===== src/rtl/imem_byte_loader.sv =====
// imem_byte_loader: packs a valid/ready byte stream into big-endian 32-bit
// words and writes them to the instruction memory at byte addresses 0, 4, 8...
// The first byte of each group of four lands in bits [31:24].
//
// Optional feature: define IMEM_LOADER_CHECKSUM_EN to get a running XOR of
// every accepted byte on `checksum`. Without it, `checksum` is tied to 8'h00.
`default_nettype none

module imem_byte_loader #(
    parameter int MAX_WORDS = 64
) (
    input  logic        clk,
    input  logic        reset,
    input  logic        start,
    input  logic [6:0]  len_words,
    input  logic [7:0]  byte_in,
    input  logic        byte_valid,
    output logic        byte_ready,
    output logic        mem_we,
    output logic [7:0]  mem_addr,
    output logic [31:0] mem_wdata,
    output logic        busy,
    output logic        done,
    output logic [7:0]  checksum
);

    typedef enum logic [1:0] {
        IDLE  = 2'd0,
        LOAD  = 2'd1,
        WRITE = 2'd2,
        DONE  = 2'd3
    } state_t;

    localparam logic [6:0] MAX_LEN = 7'(MAX_WORDS);

    state_t      state;
    logic [6:0]  len_q;      // captured (clamped) load length in words
    logic [6:0]  word_cnt;   // words written so far in this load
    logic [1:0]  byte_cnt;   // bytes of the current word already accepted
    logic [31:0] asm_word;   // word under assembly, big-endian

    logic        start_accept;
    logic        handshake;
    logic [6:0]  len_clamped;
    logic [6:0]  word_cnt_next;

    // Start is only honoured when no load is in flight.
    assign start_accept  = start && ((state == IDLE) || (state == DONE));
    // The loader only accepts bytes in LOAD; byte_ready is exactly that.
    assign handshake     = byte_valid && (state == LOAD);
    assign len_clamped   = (len_words > MAX_LEN) ? MAX_LEN : len_words;
    assign word_cnt_next = word_cnt + 7'd1;

    // Loader FSM with all outputs registered alongside the state.
    always_ff @(posedge clk or posedge reset) begin
        if (reset) begin
            state      <= IDLE;
            len_q      <= 7'd0;
            word_cnt   <= 7'd0;
            byte_cnt   <= 2'd0;
            asm_word   <= 32'h0;
            byte_ready <= 1'b0;
            mem_we     <= 1'b0;
            mem_addr   <= 8'h00;
            mem_wdata  <= 32'h0;
            busy       <= 1'b0;
            done       <= 1'b0;
        end else begin
            case (state)
                IDLE, DONE: begin
                    mem_we <= 1'b0;
                    if (start_accept) begin
                        len_q    <= len_clamped;
                        word_cnt <= 7'd0;
                        byte_cnt <= 2'd0;
                        done     <= 1'b0;
                        if (len_clamped == 7'd0) begin
                            // Empty load: park in DONE; done comes back next cycle.
                            state      <= DONE;
                            busy       <= 1'b0;
                            byte_ready <= 1'b0;
                        end else begin
                            state      <= LOAD;
                            busy       <= 1'b1;
                            byte_ready <= 1'b1;
                        end
                    end else if (state == DONE) begin
                        done <= 1'b1;
                    end
                end

                LOAD: begin
                    if (handshake) begin
                        byte_cnt <= byte_cnt + 2'd1;
                        case (byte_cnt)
                            2'd0:    asm_word[31:24] <= byte_in;
                            2'd1:    asm_word[23:16] <= byte_in;
                            2'd2:    asm_word[15:8]  <= byte_in;
                            default: asm_word[7:0]   <= byte_in;
                        endcase
                        if (byte_cnt == 2'd3) begin
                            // Fourth byte goes straight into the write data so
                            // the strobe can be issued next cycle.
                            state      <= WRITE;
                            byte_ready <= 1'b0;
                            mem_we     <= 1'b1;
                            mem_addr   <= {word_cnt[5:0], 2'b00};
                            mem_wdata  <= {asm_word[31:8], byte_in};
                        end
                    end
                end

                WRITE: begin
                    mem_we   <= 1'b0;
                    word_cnt <= word_cnt_next;
                    if (word_cnt_next == len_q) begin
                        state      <= DONE;
                        busy       <= 1'b0;
                        done       <= 1'b1;
                        byte_ready <= 1'b0;
                    end else begin
                        state      <= LOAD;
                        byte_ready <= 1'b1;
                    end
                end

                default: begin
                    state <= IDLE;
                end
            endcase
        end
    end

`ifdef IMEM_LOADER_CHECKSUM_EN
    logic [7:0] checksum_q;

    // Running XOR of accepted bytes; cleared by an accepted start.
    always_ff @(posedge clk or posedge reset) begin
        if (reset) begin
            checksum_q <= 8'h00;
        end else if (start_accept) begin
            checksum_q <= 8'h00;
        end else if (handshake) begin
            checksum_q <= checksum_q ^ byte_in;
        end
    end

    assign checksum = checksum_q;
`else
    assign checksum = 8'h00;
`endif

endmodule

`default_nettype wire


===== config.mk =====
export PLATFORM = ihp-sg13g2
export DESIGN_NAME = imem_byte_loader
export DESIGN_NICKNAME = d
export VERILOG_FILES = /design/src/rtl/imem_byte_loader.sv
export SDC_FILE = /design/constraint.sdc
export NUM_CORES = 1
export LEC_CHECK = 0
export BUFFER_PORTS_ARGS = -buffer_cell sg13g2_buf_2
export CAP_MARGIN = 20
export CORE_MARGIN = 25
export CORE_UTILIZATION = 55
export CTS_CLUSTER_SIZE = 4
export DETAILED_ROUTE_END_ITERATION = 8
export HOLD_SLACK_MARGIN = 0.15
export PLACE_DENSITY = 0.81
export SLEW_MARGIN = 20
export SYNTH_ARGS = -nofsm -noshare
export SYNTH_HDL_FRONTEND = slang
export SYNTH_SLANG_ARGS = --single-unit

===== constraint.sdc =====
create_clock -name clk -period 2.15 [get_ports clk]
set_clock_uncertainty 0.1 [all_clocks]
set_input_delay 0.1075 -clock clk [delete_from_list [all_inputs] [get_ports clk]]
set_output_delay 0.1075 -clock clk [all_outputs]
set_load 0.02 [all_outputs]

==> flow_summary_export.csv, run 1 <==
group,metric,value,unit
run_status,status,"complete, but fails checks",
run_status,failed_checks,"max-fanout violations",
critical_path,timing.rr.end,"asm_word[10]$_DFFE_PP0P_",
critical_path,critPathArrivalTime,1.70,ns
critical_path,worstSetupStartpoint,"state[0]$_DFFE_PP0P_",
drt,vias,2438,
floorplan,die_y,160,µm
clocking,cts_tree,"built",
critical_path,r2r-start,"state[0]$_DFFE_PP0P_",
floorplan,dieArea,25600,µm²
timing,max_clock_freq,634,MHz
job,maxCapViolCount,0,
drt,drc,0,
synth,synth_cells,287,
critical_path,cp_cell_sequence,"nand2b_2 > nor3_2 > nand2_2 > mux2_1 > dlygate4sd3_1",
layout,fin_util,0.701,
clocking,clkSinkCount,84,
place,hpwlAfterDp,8.59,mm
critical_path,rr_worst_depth,5,
drt,wl_per_cell,27.5,µm
clocking,cts_resized,0,
timing,relSlewSlack,0.890,
pwr,vdd_drop_max,0.00605,V
synth,synth_top_cell_area_share,0.617,
critical_path,cp.required,2.27,ns
critical_path,critPathMaxStageDelay,0.39,ns
synth,ys.flop_type,"dfrbpq_1",
timing,tightest_slew,0.275,ns
critical_path,crit_buf_inv,1,
layout,drive_above_1_share,0.206,
synth,syn_area,6670,µm²
clocking,insertion_delay,0.34,ns
timing,hold_viol,0,
layout,n_antenna_cell,0,
critical_path,critPathKind,"flip-flop to flip-flop",
floorplan,tap_cells,0,
layout,fill_cells,479,
grt,antenna_found_initial,0,
synth,syn_avg_cell_area,23.2,µm²
pwr,pwr_density_cell,688,nW/µm²
drt,drt-total-wl,11.5,mm
synth,synth_area_leaders,"dfrbpq_1 62%, mux2_1 17%, o21ai_1 2.6%",
min_path,hp-class,"flip-flop to flip-flop",
floorplan,ios,71,
critical_path,crit_cells,5,
clocking,path_clk_slew,0.03,ns
timing,tns,0,ns
drt,drtPass1Iterations,4,
place,port_buffers,60,
critical_path,rrSetupSlack,0.57,ns
timing,finalSetupViolCount,0,
synth,ys_ff_latch,84,
critical_path,slowest_stage,"dlygate4sd3_1",
timing,drv_fanout,1,
synth,yosysMostFrequentCell,"dfrbpq_1",
synth,ys_seq_area_frac,0.617,
layout,instances_no_fill,417,
synth,synthTopCellsByCount,"84 x dfrbpq_1, 63 x mux2_1, 20 x nand2_1",
layout,syn_to_final_growth,21.8,%
grt,busiest_layer,"Metal2",
floorplan,die_x,160,µm
critical_path,worstSetupEndpoint,"asm_word[10]$_DFFE_PP0P_",
floorplan,core_area,11600,µm²
clocking,htree_levels,4,
place,placedCellCount,360,
synth,synth_cell_type_count,31,
pwr,power.leakage,285,nW
timing,drv_slew,0,
critical_path,start_kind,"flip-flop",
grt,grt_overflow_total,0,
critical_path,path_delay_family,"simple AND/OR/NAND/NOR gates",
timing,fin_crit,1.58,ns
clocking,numCtsBuffers,17,
grt,grt_pass1_vias,2636,
drt,viasPerCell,5.85,
place,gp_congestion,0.519,
floorplan,rows,28,
floorplan,start_util,0.576,
drt,ant_nets,0,
drt,drtIter0Drc,138,
synth,ys_warn_count,1,
critical_path,crit_fanout,8,
synth,synth_top_cell_by_area,"dfrbpq_1",
grt,grt_usage,0.0630,
grt,grt_pass1_wl,18.1,mm
grt,grtUsagemetal4,0.00105,
grt,use_metal3,0.104,
clocking,ctsLongestPathBuffers,2,
grt,gr-usage-metal2,0.153,
critical_path,cp-end-kind,"flip-flop",
timing,period_share,0.734,
timing,rsz0062_at_grt,"no",
layout,nNetsFinal,426,
clocking,cts_root_buf,"buf_4",
grt,grt_max_degree,17,
[where the power goes]
part	switching, mW	internal (mW)
Clock	0.405	0.578
Sequential	0.241	3.03
Combinational	0.628	0.706
Total	1.27	4.31
[worst min path at each step]
stage / slack (ns) / startpoint / to / cells after the start
floorplan: 0.12 / len_words[0] / len_q[0]$_DFFE_PP0P_ / 2
CTS: 0.20 / len_q[2]$_DFFE_PP0P_ / len_q[2]$_DFFE_PP0P_ / 2
global route: 0.21 / asm_word[30]$_DFFE_PP0P_ / mem_wdata[30]$_DFFE_PP0P_ / 1
finish: 0.21 / len_q[2]$_DFFE_PP0P_ / len_q[2]$_DFFE_PP0P_ / 2
detailed placement: 0.18 / len_q[5]$_DFFE_PP0P_ / len_q[5]$_DFFE_PP0P_ / 2
global placement: 0.18 / len_q[5]$_DFFE_PP0P_ / len_q[5]$_DFFE_PP0P_ / 2
[through the flow]
stage	total power, mW	hold slack [ns]	instance area, µm²	setup WS (ns)
after global placement	4.53	0.183	7210	0.818
after floorplan	4.13	0.116	6740	0.280
final	5.59	0.208	8120	0.572
after global routing	5.84	0.212	8120	0.484
after CTS	5.62	0.196	8120	0.612
after detailed placement	4.58	0.185	7210	0.715
[cell usage in the layout (no fill, tap or decap), types with 4 or more instances in the layout]
cell type and instances:
a21oi_1 4, tielo 10, buf_1 19, nand3_1 5
dfrbpq_1 84, nor2b_1 5, and2_1 5, xnor2_1 7
o21ai_1 19, nand2b_1 7, xor2_1 4, dlygate4sd3_1 28
mux2_1 63, nand2_1 20, buf_8 16, buf_2 64
inv_1 20, a21o_1 7, nor2_1 9
[timing repair]
action,CTS,global route
hold buffers,28,0
setup buffers,0,0
endpoints found under the hold margin,59,0
[layer usage]
layer	part of all wire	wire length, µm
Metal5	0	0
Metal4	0.013	144
Metal3	0.46	5290
Metal2	0.53	6040
[state kept, by name (all words and copies together), names as in the netlist, 2 cells and up]
name,flops
asm_word,24
byte_cnt,2
len_q,7
mem_addr,6
mem_wdata,32
state,2
word_cnt,7
[cell families (layout without fill, tap and decap cells)]
group / count (synthesis) / in the layout / share of synthesized area
xor+xnor: 11 / 11 / 0.0239
compound gates: 34 / 34 / 0.0522
mux: 63 / 63 / 0.171
buf+inv: 27 / 148 / 0.0430
other cells: 1 / 10 / 0.00109
flops: 84 / 84 / 0.617
simple gates: 67 / 67 / 0.0914
[layout make-up]
cell class                 count  area, µm²  share of cell area
clock buffer                  17        392              0.0482
clock inverter                12       65.3             0.00804
inverter                       8       43.5             0.00536
multi-input combinational    175       2260               0.278
sequential                    84       4120               0.506
tie                           10       72.6             0.00893
timing repair buffer         111       1180               0.145
[worst min-delay path, cell delays in order (launching register included)]
cell,delay (ns)
dfrbpq_1,0.19
nand2_1,0.04
o21ai_1,0.04
Note: power is estimated with default switching activity, not from simulation.
==> run 2, diff against run 1 <==
--- a/config.mk
+++ b/config.mk
@@ -8,11 +8,11 @@
 export BUFFER_PORTS_ARGS = -buffer_cell sg13g2_buf_2
 export CAP_MARGIN = 20
 export CORE_MARGIN = 25
-export CORE_UTILIZATION = 55
+export CORE_UTILIZATION = 50
 export CTS_CLUSTER_SIZE = 4
 export DETAILED_ROUTE_END_ITERATION = 8
 export HOLD_SLACK_MARGIN = 0.15
-export PLACE_DENSITY = 0.81
+export PLACE_DENSITY = 0.78
 export SLEW_MARGIN = 20
 export SYNTH_ARGS = -nofsm -noshare
 export SYNTH_HDL_FRONTEND = slang
==> constraint.sdc (replaced) <==
create_clock -name clk -period 1.3 [get_ports clk]
set_clock_uncertainty 0.1 [all_clocks]
set_input_delay 0.065 -clock clk [delete_from_list [all_inputs] [get_ports clk]]
set_output_delay 0.065 -clock clk [all_outputs]
set_load 0.02 [all_outputs]
==> run 2 against run 1 <==
- the flow still finishes with violations (max-fanout violations)
- clock power up 64%
- die area rose by 6.8%
- final cell count up 2.2%
- combinational power grew 62%
- register-to-register slack got worse by 0.54 ns
- sequential share of layout area fell by 0.40 points
- non-clock buffer count is 9 higher
- final area rose by 0.98%
- first-iteration DRC count shrank 14%
- maximum frequency rose by 25%
- critical path type unchanged
==> flow_summary_export.csv, run 2 (synthesized netlist as in run 1, its figures left out) <==
group,metric,value,unit
run_status,status,"complete, but fails checks",
run_status,failed_checks,"max-fanout violations",
layout,syn_to_final_growth,23.0,%
floorplan,dieArea,27400,µm²
clocking,insertion_delay,0.34,ns
pwr,power.leakage,367,nW
place,hpwlAfterDp,8.97,mm
layout,nNetsFinal,435,
place,port_buffers,60,
critical_path,start_kind,"flip-flop",
critical_path,critPathMaxStageDelay,0.23,ns
grt,antenna_found_initial,0,
drt,drtIter0Drc,119,
timing,finalSetupViolCount,0,
timing,period_share,0.973,
drt,vias,2476,
floorplan,ios,71,
timing,hold_viol,0,
drt,drc,0,
layout,top_register,"mem_wdata",
timing,fin_crit,1.27,ns
floorplan,die_y,165,µm
timing,drv_fanout,1,
layout,final_cell_mix,"80 x dfrbpq_1, 71 x buf_2, 63 x mux2_1, 24 x dlygate4sd3_1, 23 x buf_1",
timing,drv_slew,0,
pwr,power,9.18,mW
grt,grt_pass1_vias,2629,
critical_path,rrSetupSlack,0.03,ns
timing,rsz0062_at_grt,"yes",
drt,wl_per_cell,28.0,µm
drt,wl_metal3,5.05,mm
layout,fill_cells,596,
floorplan,die_x,165,µm
critical_path,path_delay_family,"simple AND/OR/NAND/NOR gates",
grt,grt_overflow_total,0,
layout,n_antenna_cell,0,
critical_path,cp.required,1.42,ns
clocking,ctsLongestPathBuffers,2,
critical_path,cp-end-kind,"flip-flop",
layout,fin_util,0.631,
layout,largest_reg_flops,32,
critical_path,critPathArrivalTime,1.38,ns
min_path,worstHoldStart,"len_q[2]$_DFFE_PP0P_",
place,placed_cell_area,7310,µm²
pwr,vdd_drop_max,0.0136,V
pwr,switchingPower,2.09,mW
critical_path,r2r-start,"word_cnt[0]$_DFFE_PP0P_",
floorplan,rows,30,
pwr,p_int,7.09,mW
grt,grt_usage,0.0611,
layout,multi_input_area,2280,µm²
min_path,hold_depth,2,
clocking,cts_root_buf,"buf_4",
critical_path,cp_cell_sequence,"buf_1 > nand3_1 > xnor2_1 > nand3_1 > a22oi_1 > and3_1",
timing,tns,0,ns
pwr,pwr-share-seq,0.591,
min_path,hp-class,"flip-flop to flip-flop",
pwr,swShare,0.228,
clocking,numCtsBuffers,17,
drt,drtPass1Iterations,4,
critical_path,crit_buf_inv,1,
timing,fin_hold_ws,0.203,ns
layout,final_common_cell,"dfrbpq_1",
pwr,pwr-share-clk,0.176,
clocking,cts_tree,"built",
drt,ant_nets,0,
drt,wirelength_metal2,6.56,mm
layout,top_regs,"mem_wdata: 32 flops, asm_word: 24 flops",
critical_path,cpMostUsedCell,"nand3_1",
place,gp_congestion,0.502,
clocking,path_clk_slew,0.03,ns
drt,viasPerCell,5.81,
critical_path,timing.rr.end,"state[1]$_DFFE_PP0P_",
timing,tightest_slew,0.258,ns
pwr,pwr_density_cell,1120,nW/µm²
grt,grt_pass1_wl,18.2,mm
critical_path,slowest_stage,"dfrbpq_2",
clocking,htree_levels,4,
drt,wl_metal4,326,µm
pwr,combPwrFrac,0.234,
layout,drive_above_1_share,0.239,
clocking,clkSinkCount,84,
timing,max_clock_freq,790,MHz
min_path,hold_end,"len_q[2]$_DFFE_PP0P_",
layout,fin_area,8200,µm²
drt,drt-total-wl,11.9,mm
grt,grt_max_degree,17,
floorplan,start_util,0.513,
timing,relSlewSlack,0.897,
job,maxCapViolCount,0,
critical_path,critPathKind,"flip-flop to flip-flop",
floorplan,core_area,13000,µm²
critical_path,rr_worst_depth,6,
layout,seq_area,4120,µm²
floorplan,tap_cells,0,
critical_path,crit_fanout,7,
run 2: how the worst max path moves through the flow:
stage	from	to	slack [ns]	cells past startpoint
finish	word_cnt[0]$_DFFE_PP0P_	state[1]$_DFFE_PP0P_	0.03	6
global route	word_cnt[0]$_DFFE_PP0P_	state[1]$_DFFE_PP0P_	-0.03	6
CTS	word_cnt[1]$_DFFE_PP0P_	state[1]$_DFFE_PP0P_	0.0004	5
detailed placement	word_cnt[1]$_DFFE_PP0P_	state[1]$_DFFE_PP0P_	0.03	5
global placement	word_cnt[1]$_DFFE_PP0P_	busy$_DFFE_PP0P_	0.12	5
floorplan	state[1]$_DFFE_PP0P_	mem_addr[3]$_DFFE_PP0P_	0.07	5
run 2: layer usage:
metal,part of all wire,global-route usage,vias to the layer above
Metal5,0,0,-
Metal4,0.027,0.000843,0
Metal3,0.42,0.0911,46
Metal2,0.55,0.160,1119
Metal1,-,-,1311
run 2: metrics by stage:
stage,std cells,worst slack (ns)
2_1_floorplan,296,0.0738
3_3_place_gp,371,0.118
3_5_place_dp,371,0.0250
4_1_cts,424,0.000392
5_1_grt,426,-0.0346
6_report,426,0.0349
run 2: power groups by stage:
stage	Sequential [mW]	Combinational, mW	Clock [mW]
after floorplan	5.68	1.14	0
after global placement	5.43	2.07	0
after detailed placement	5.47	2.12	0
after CTS	5.43	2.19	1.64
after global routing	5.53	2.35	1.75
final	5.42	2.15	1.61
run 2: worst min-delay path, stage by stage (launching register included):
cell and delay (ns):
dfrbpq_1 0.19, nand2_1 0.04, o21ai_1 0.04
run 2: area by class of cell:
cell class / count / share of cell area
flip-flops and latches: 84 / 0.502
inverters: 8 / 0.00553
clock inverters: 12 / 0.00796
clock buffers: 17 / 0.0478
repair buffers: 120 / 0.150
tie cells: 10 / 0.00885
multi-input cells: 175 / 0.277
run 2: what timing repair did:
action	CTS	global route
endpoints found under the hold margin	68	0
resized for setup	0	7
setup buffers	0	2
endpoints found under the setup margin	0	4
hold buffers	24	0
==> run 3, diff against run 2 <==
--- a/config.mk
+++ b/config.mk
@@ -8,11 +8,12 @@
 export BUFFER_PORTS_ARGS = -buffer_cell sg13g2_buf_2
 export CAP_MARGIN = 20
 export CORE_MARGIN = 25
-export CORE_UTILIZATION = 50
+export CORE_UTILIZATION = 51
+export CTS_BUF_LIST = sg13g2_buf_4
 export CTS_CLUSTER_SIZE = 4
 export DETAILED_ROUTE_END_ITERATION = 8
 export HOLD_SLACK_MARGIN = 0.15
-export PLACE_DENSITY = 0.78
+export PLACE_DENSITY_LB_ADDON = 0.05
 export SLEW_MARGIN = 20
 export SYNTH_ARGS = -nofsm -noshare
 export SYNTH_HDL_FRONTEND = slang
==> run 3 against run 2 <==
- the flow still finishes with violations (max-fanout violations)
- power is 6.5% lower
- final area down 1.8%
- worst setup slack improved by 0.061 ns
- combinational power about the same
==> flow_summary_export.csv, run 3 (synthesized netlist as in run 1, its figures left out) <==
group,metric,value,unit
run_status,status,"complete, but fails checks",
run_status,failed_checks,"max-fanout violations",
timing,drv_slew,0,
clocking,insertion_delay,0.29,ns
critical_path,start_kind,"flip-flop",
layout,syn_to_final_growth,20.8,%
layout,top_register,"mem_wdata",
layout,final_cell_mix,"80 x dfrbpq_1, 69 x buf_2, 63 x mux2_1, 25 x buf_1, 24 x dlygate4sd3_1",
floorplan,rows,29,
critical_path,path_delay_family,"buffers and inverters",
drt,drt-total-wl,11.3,mm
drt,drtIter0Drc,126,
timing,max_clock_freq,831,MHz
critical_path,crit_fanout,8,
floorplan,tap_cells,0,
timing,fin_hold_ws,0.202,ns
clocking,htree_levels,4,
floorplan,core_area,12500,µm²
timing,relSlewSlack,0.906,
drt,drc,0,
drt,vias,2454,
critical_path,critPathArrivalTime,1.27,ns
timing,hold_viol,0,
grt,grt_pass1_vias,2679,
pwr,pwr-share-clk,0.126,
floorplan,ios,71,
pwr,pwr-share-seq,0.628,
layout,drive_above_1_share,0.235,
layout,largest_reg_flops,32,
critical_path,crit_buf_inv,2,
timing,period_share,0.926,
layout,fill_cells,590,
layout,final_common_cell,"dfrbpq_1",
critical_path,cp-end-kind,"flip-flop",
clocking,clkSinkCount,84,
drt,wl_per_cell,26.6,µm
grt,grt_overflow_total,0,
clocking,cts_tree,"built",
place,gp_congestion,0.524,
pwr,pwr_density_cell,1070,nW/µm²
floorplan,dieArea,27000,µm²
grt,grt_max_degree,17,
grt,grt_pass1_wl,17.8,mm
pwr,power,8.58,mW
clocking,cts_root_buf,"buf_4",
clocking,numCtsBuffers,17,
critical_path,cp.required,1.37,ns
pwr,vdd_drop_max,0.0146,V
drt,ant_nets,0,
place,hpwlAfterDp,8.52,mm
min_path,hp-class,"flip-flop to flip-flop",
drt,drtPass1Iterations,4,
timing,drv_fanout,1,
clocking,ctsLongestPathBuffers,2,
timing,finalSetupViolCount,0,
pwr,power.leakage,332,nW
floorplan,start_util,0.535,
critical_path,critPathMaxStageDelay,0.23,ns
layout,nNetsFinal,435,
floorplan,die_y,164,µm
timing,tightest_slew,0.234,ns
timing,rsz0062_at_grt,"yes",
floorplan,die_x,164,µm
pwr,switchingPower,1.95,mW
pwr,p_int,6.63,mW
grt,antenna_found_initial,0,
clocking,path_clk_slew,0.05,ns
timing,fin_crit,1.20,ns
pwr,combPwrFrac,0.247,
critical_path,critPathKind,"flip-flop to flip-flop",
layout,n_antenna_cell,0,
job,maxCapViolCount,0,
pwr,swShare,0.228,
drt,viasPerCell,5.76,
place,port_buffers,60,
critical_path,slowest_stage,"dfrbpq_1",
grt,grt_usage,0.0604,
critical_path,cp_cell_sequence,"nand2b_2 > nor3_2 > buf_2 > buf_2 > mux2_1",
layout,top_regs,"mem_wdata: 32 flops, asm_word: 24 flops",
critical_path,cpMostUsedCell,"buf_2",
layout,fin_util,0.646,
## run 3: cell types whose count changed in the layout (fill, tap and decap cells not counted)
cell and change:
and2_1 -1, and2_2 +1, buf_1 +2, buf_2 -2, buf_4 +16, buf_8 -16
nor2_1 +1, nor2_2 -1
## run 3: timing repair
item                       CTS  global route
hold endpoints to repair    69             0
setup endpoints to repair    0            12
setup buffers                0             1
hold buffers                24             0
gates resized for setup      0             7
## run 3: worst paths after layout
path | to | slack, ns | startpoint | depth (start not counted)
hold / removal | len_q[2]$_DFFE_PP0P_ | 0.20 | len_q[2]$_DFFE_PP0P_ | 2
min in group asynchronous | mem_wdata[7]$_DFFE_PP0P_ | 0.31 | reset | 3
max in group asynchronous | asm_word[31]$_DFFE_PP0P_ | 0.37 | reset | 5
hold reg to reg | len_q[2]$_DFFE_PP0P_ | 0.20 | len_q[2]$_DFFE_PP0P_ | 2
setup reg to reg | mem_wdata[1]$_DFFE_PP0P_ | 0.1 | state[0]$_DFFE_PP0P_ | 5
setup / recovery | mem_wdata[1]$_DFFE_PP0P_ | 0.1 | state[0]$_DFFE_PP0P_ | 5
## run 3: power by group through the flow
stage / clock (mW) / combinational (mW) / sequential (mW)
after floorplan: 0 / 1.14 / 5.68
after global placement: 0 / 2.09 / 5.43
after detailed placement: 0 / 2.11 / 5.45
after CTS: 1.11 / 2.17 / 5.40
after global routing: 1.21 / 2.33 / 5.50
final: 1.08 / 2.12 / 5.39
## run 3: worst min-delay path, stage by stage, from the launching register on
cell and delay (ns):
dfrbpq_1 0.19, nand2_1 0.04, o21ai_1 0.04
## run 3: routing by layer
layer,part of all wire,global-route usage,wire length (µm)
Metal4,0.013,0,149
Metal5,0,0,0
Metal2,0.50,0.142,5670
Metal3,0.49,0.104,5500
## run 3: layout make-up
type | instances | area (µm²) | area share
flip-flops and latches | 84 | 4120 | 0.512
clock buffers | 17 | 247 | 0.0306
inverters | 8 | 45.4 | 0.00563
multi-input cells | 175 | 2270 | 0.282
repair buffers | 120 | 1230 | 0.153
clock inverters | 12 | 65.3 | 0.00811
tie cells | 10 | 72.6 | 0.00901
## run 3: stage by stage
stage          setup WS, ns  instance area (µm²)  TNS (ns)  cells
2_1_floorplan        0.0738                 6740         0    296
3_3_place_gp         0.0779                 7320         0    372
3_5_place_dp         0.0308                 7320         0    372
4_1_cts             0.00936                 8020         0    425
5_1_grt            -0.00602                 8050  -0.00602    426
6_report             0.0961                 8050         0    426
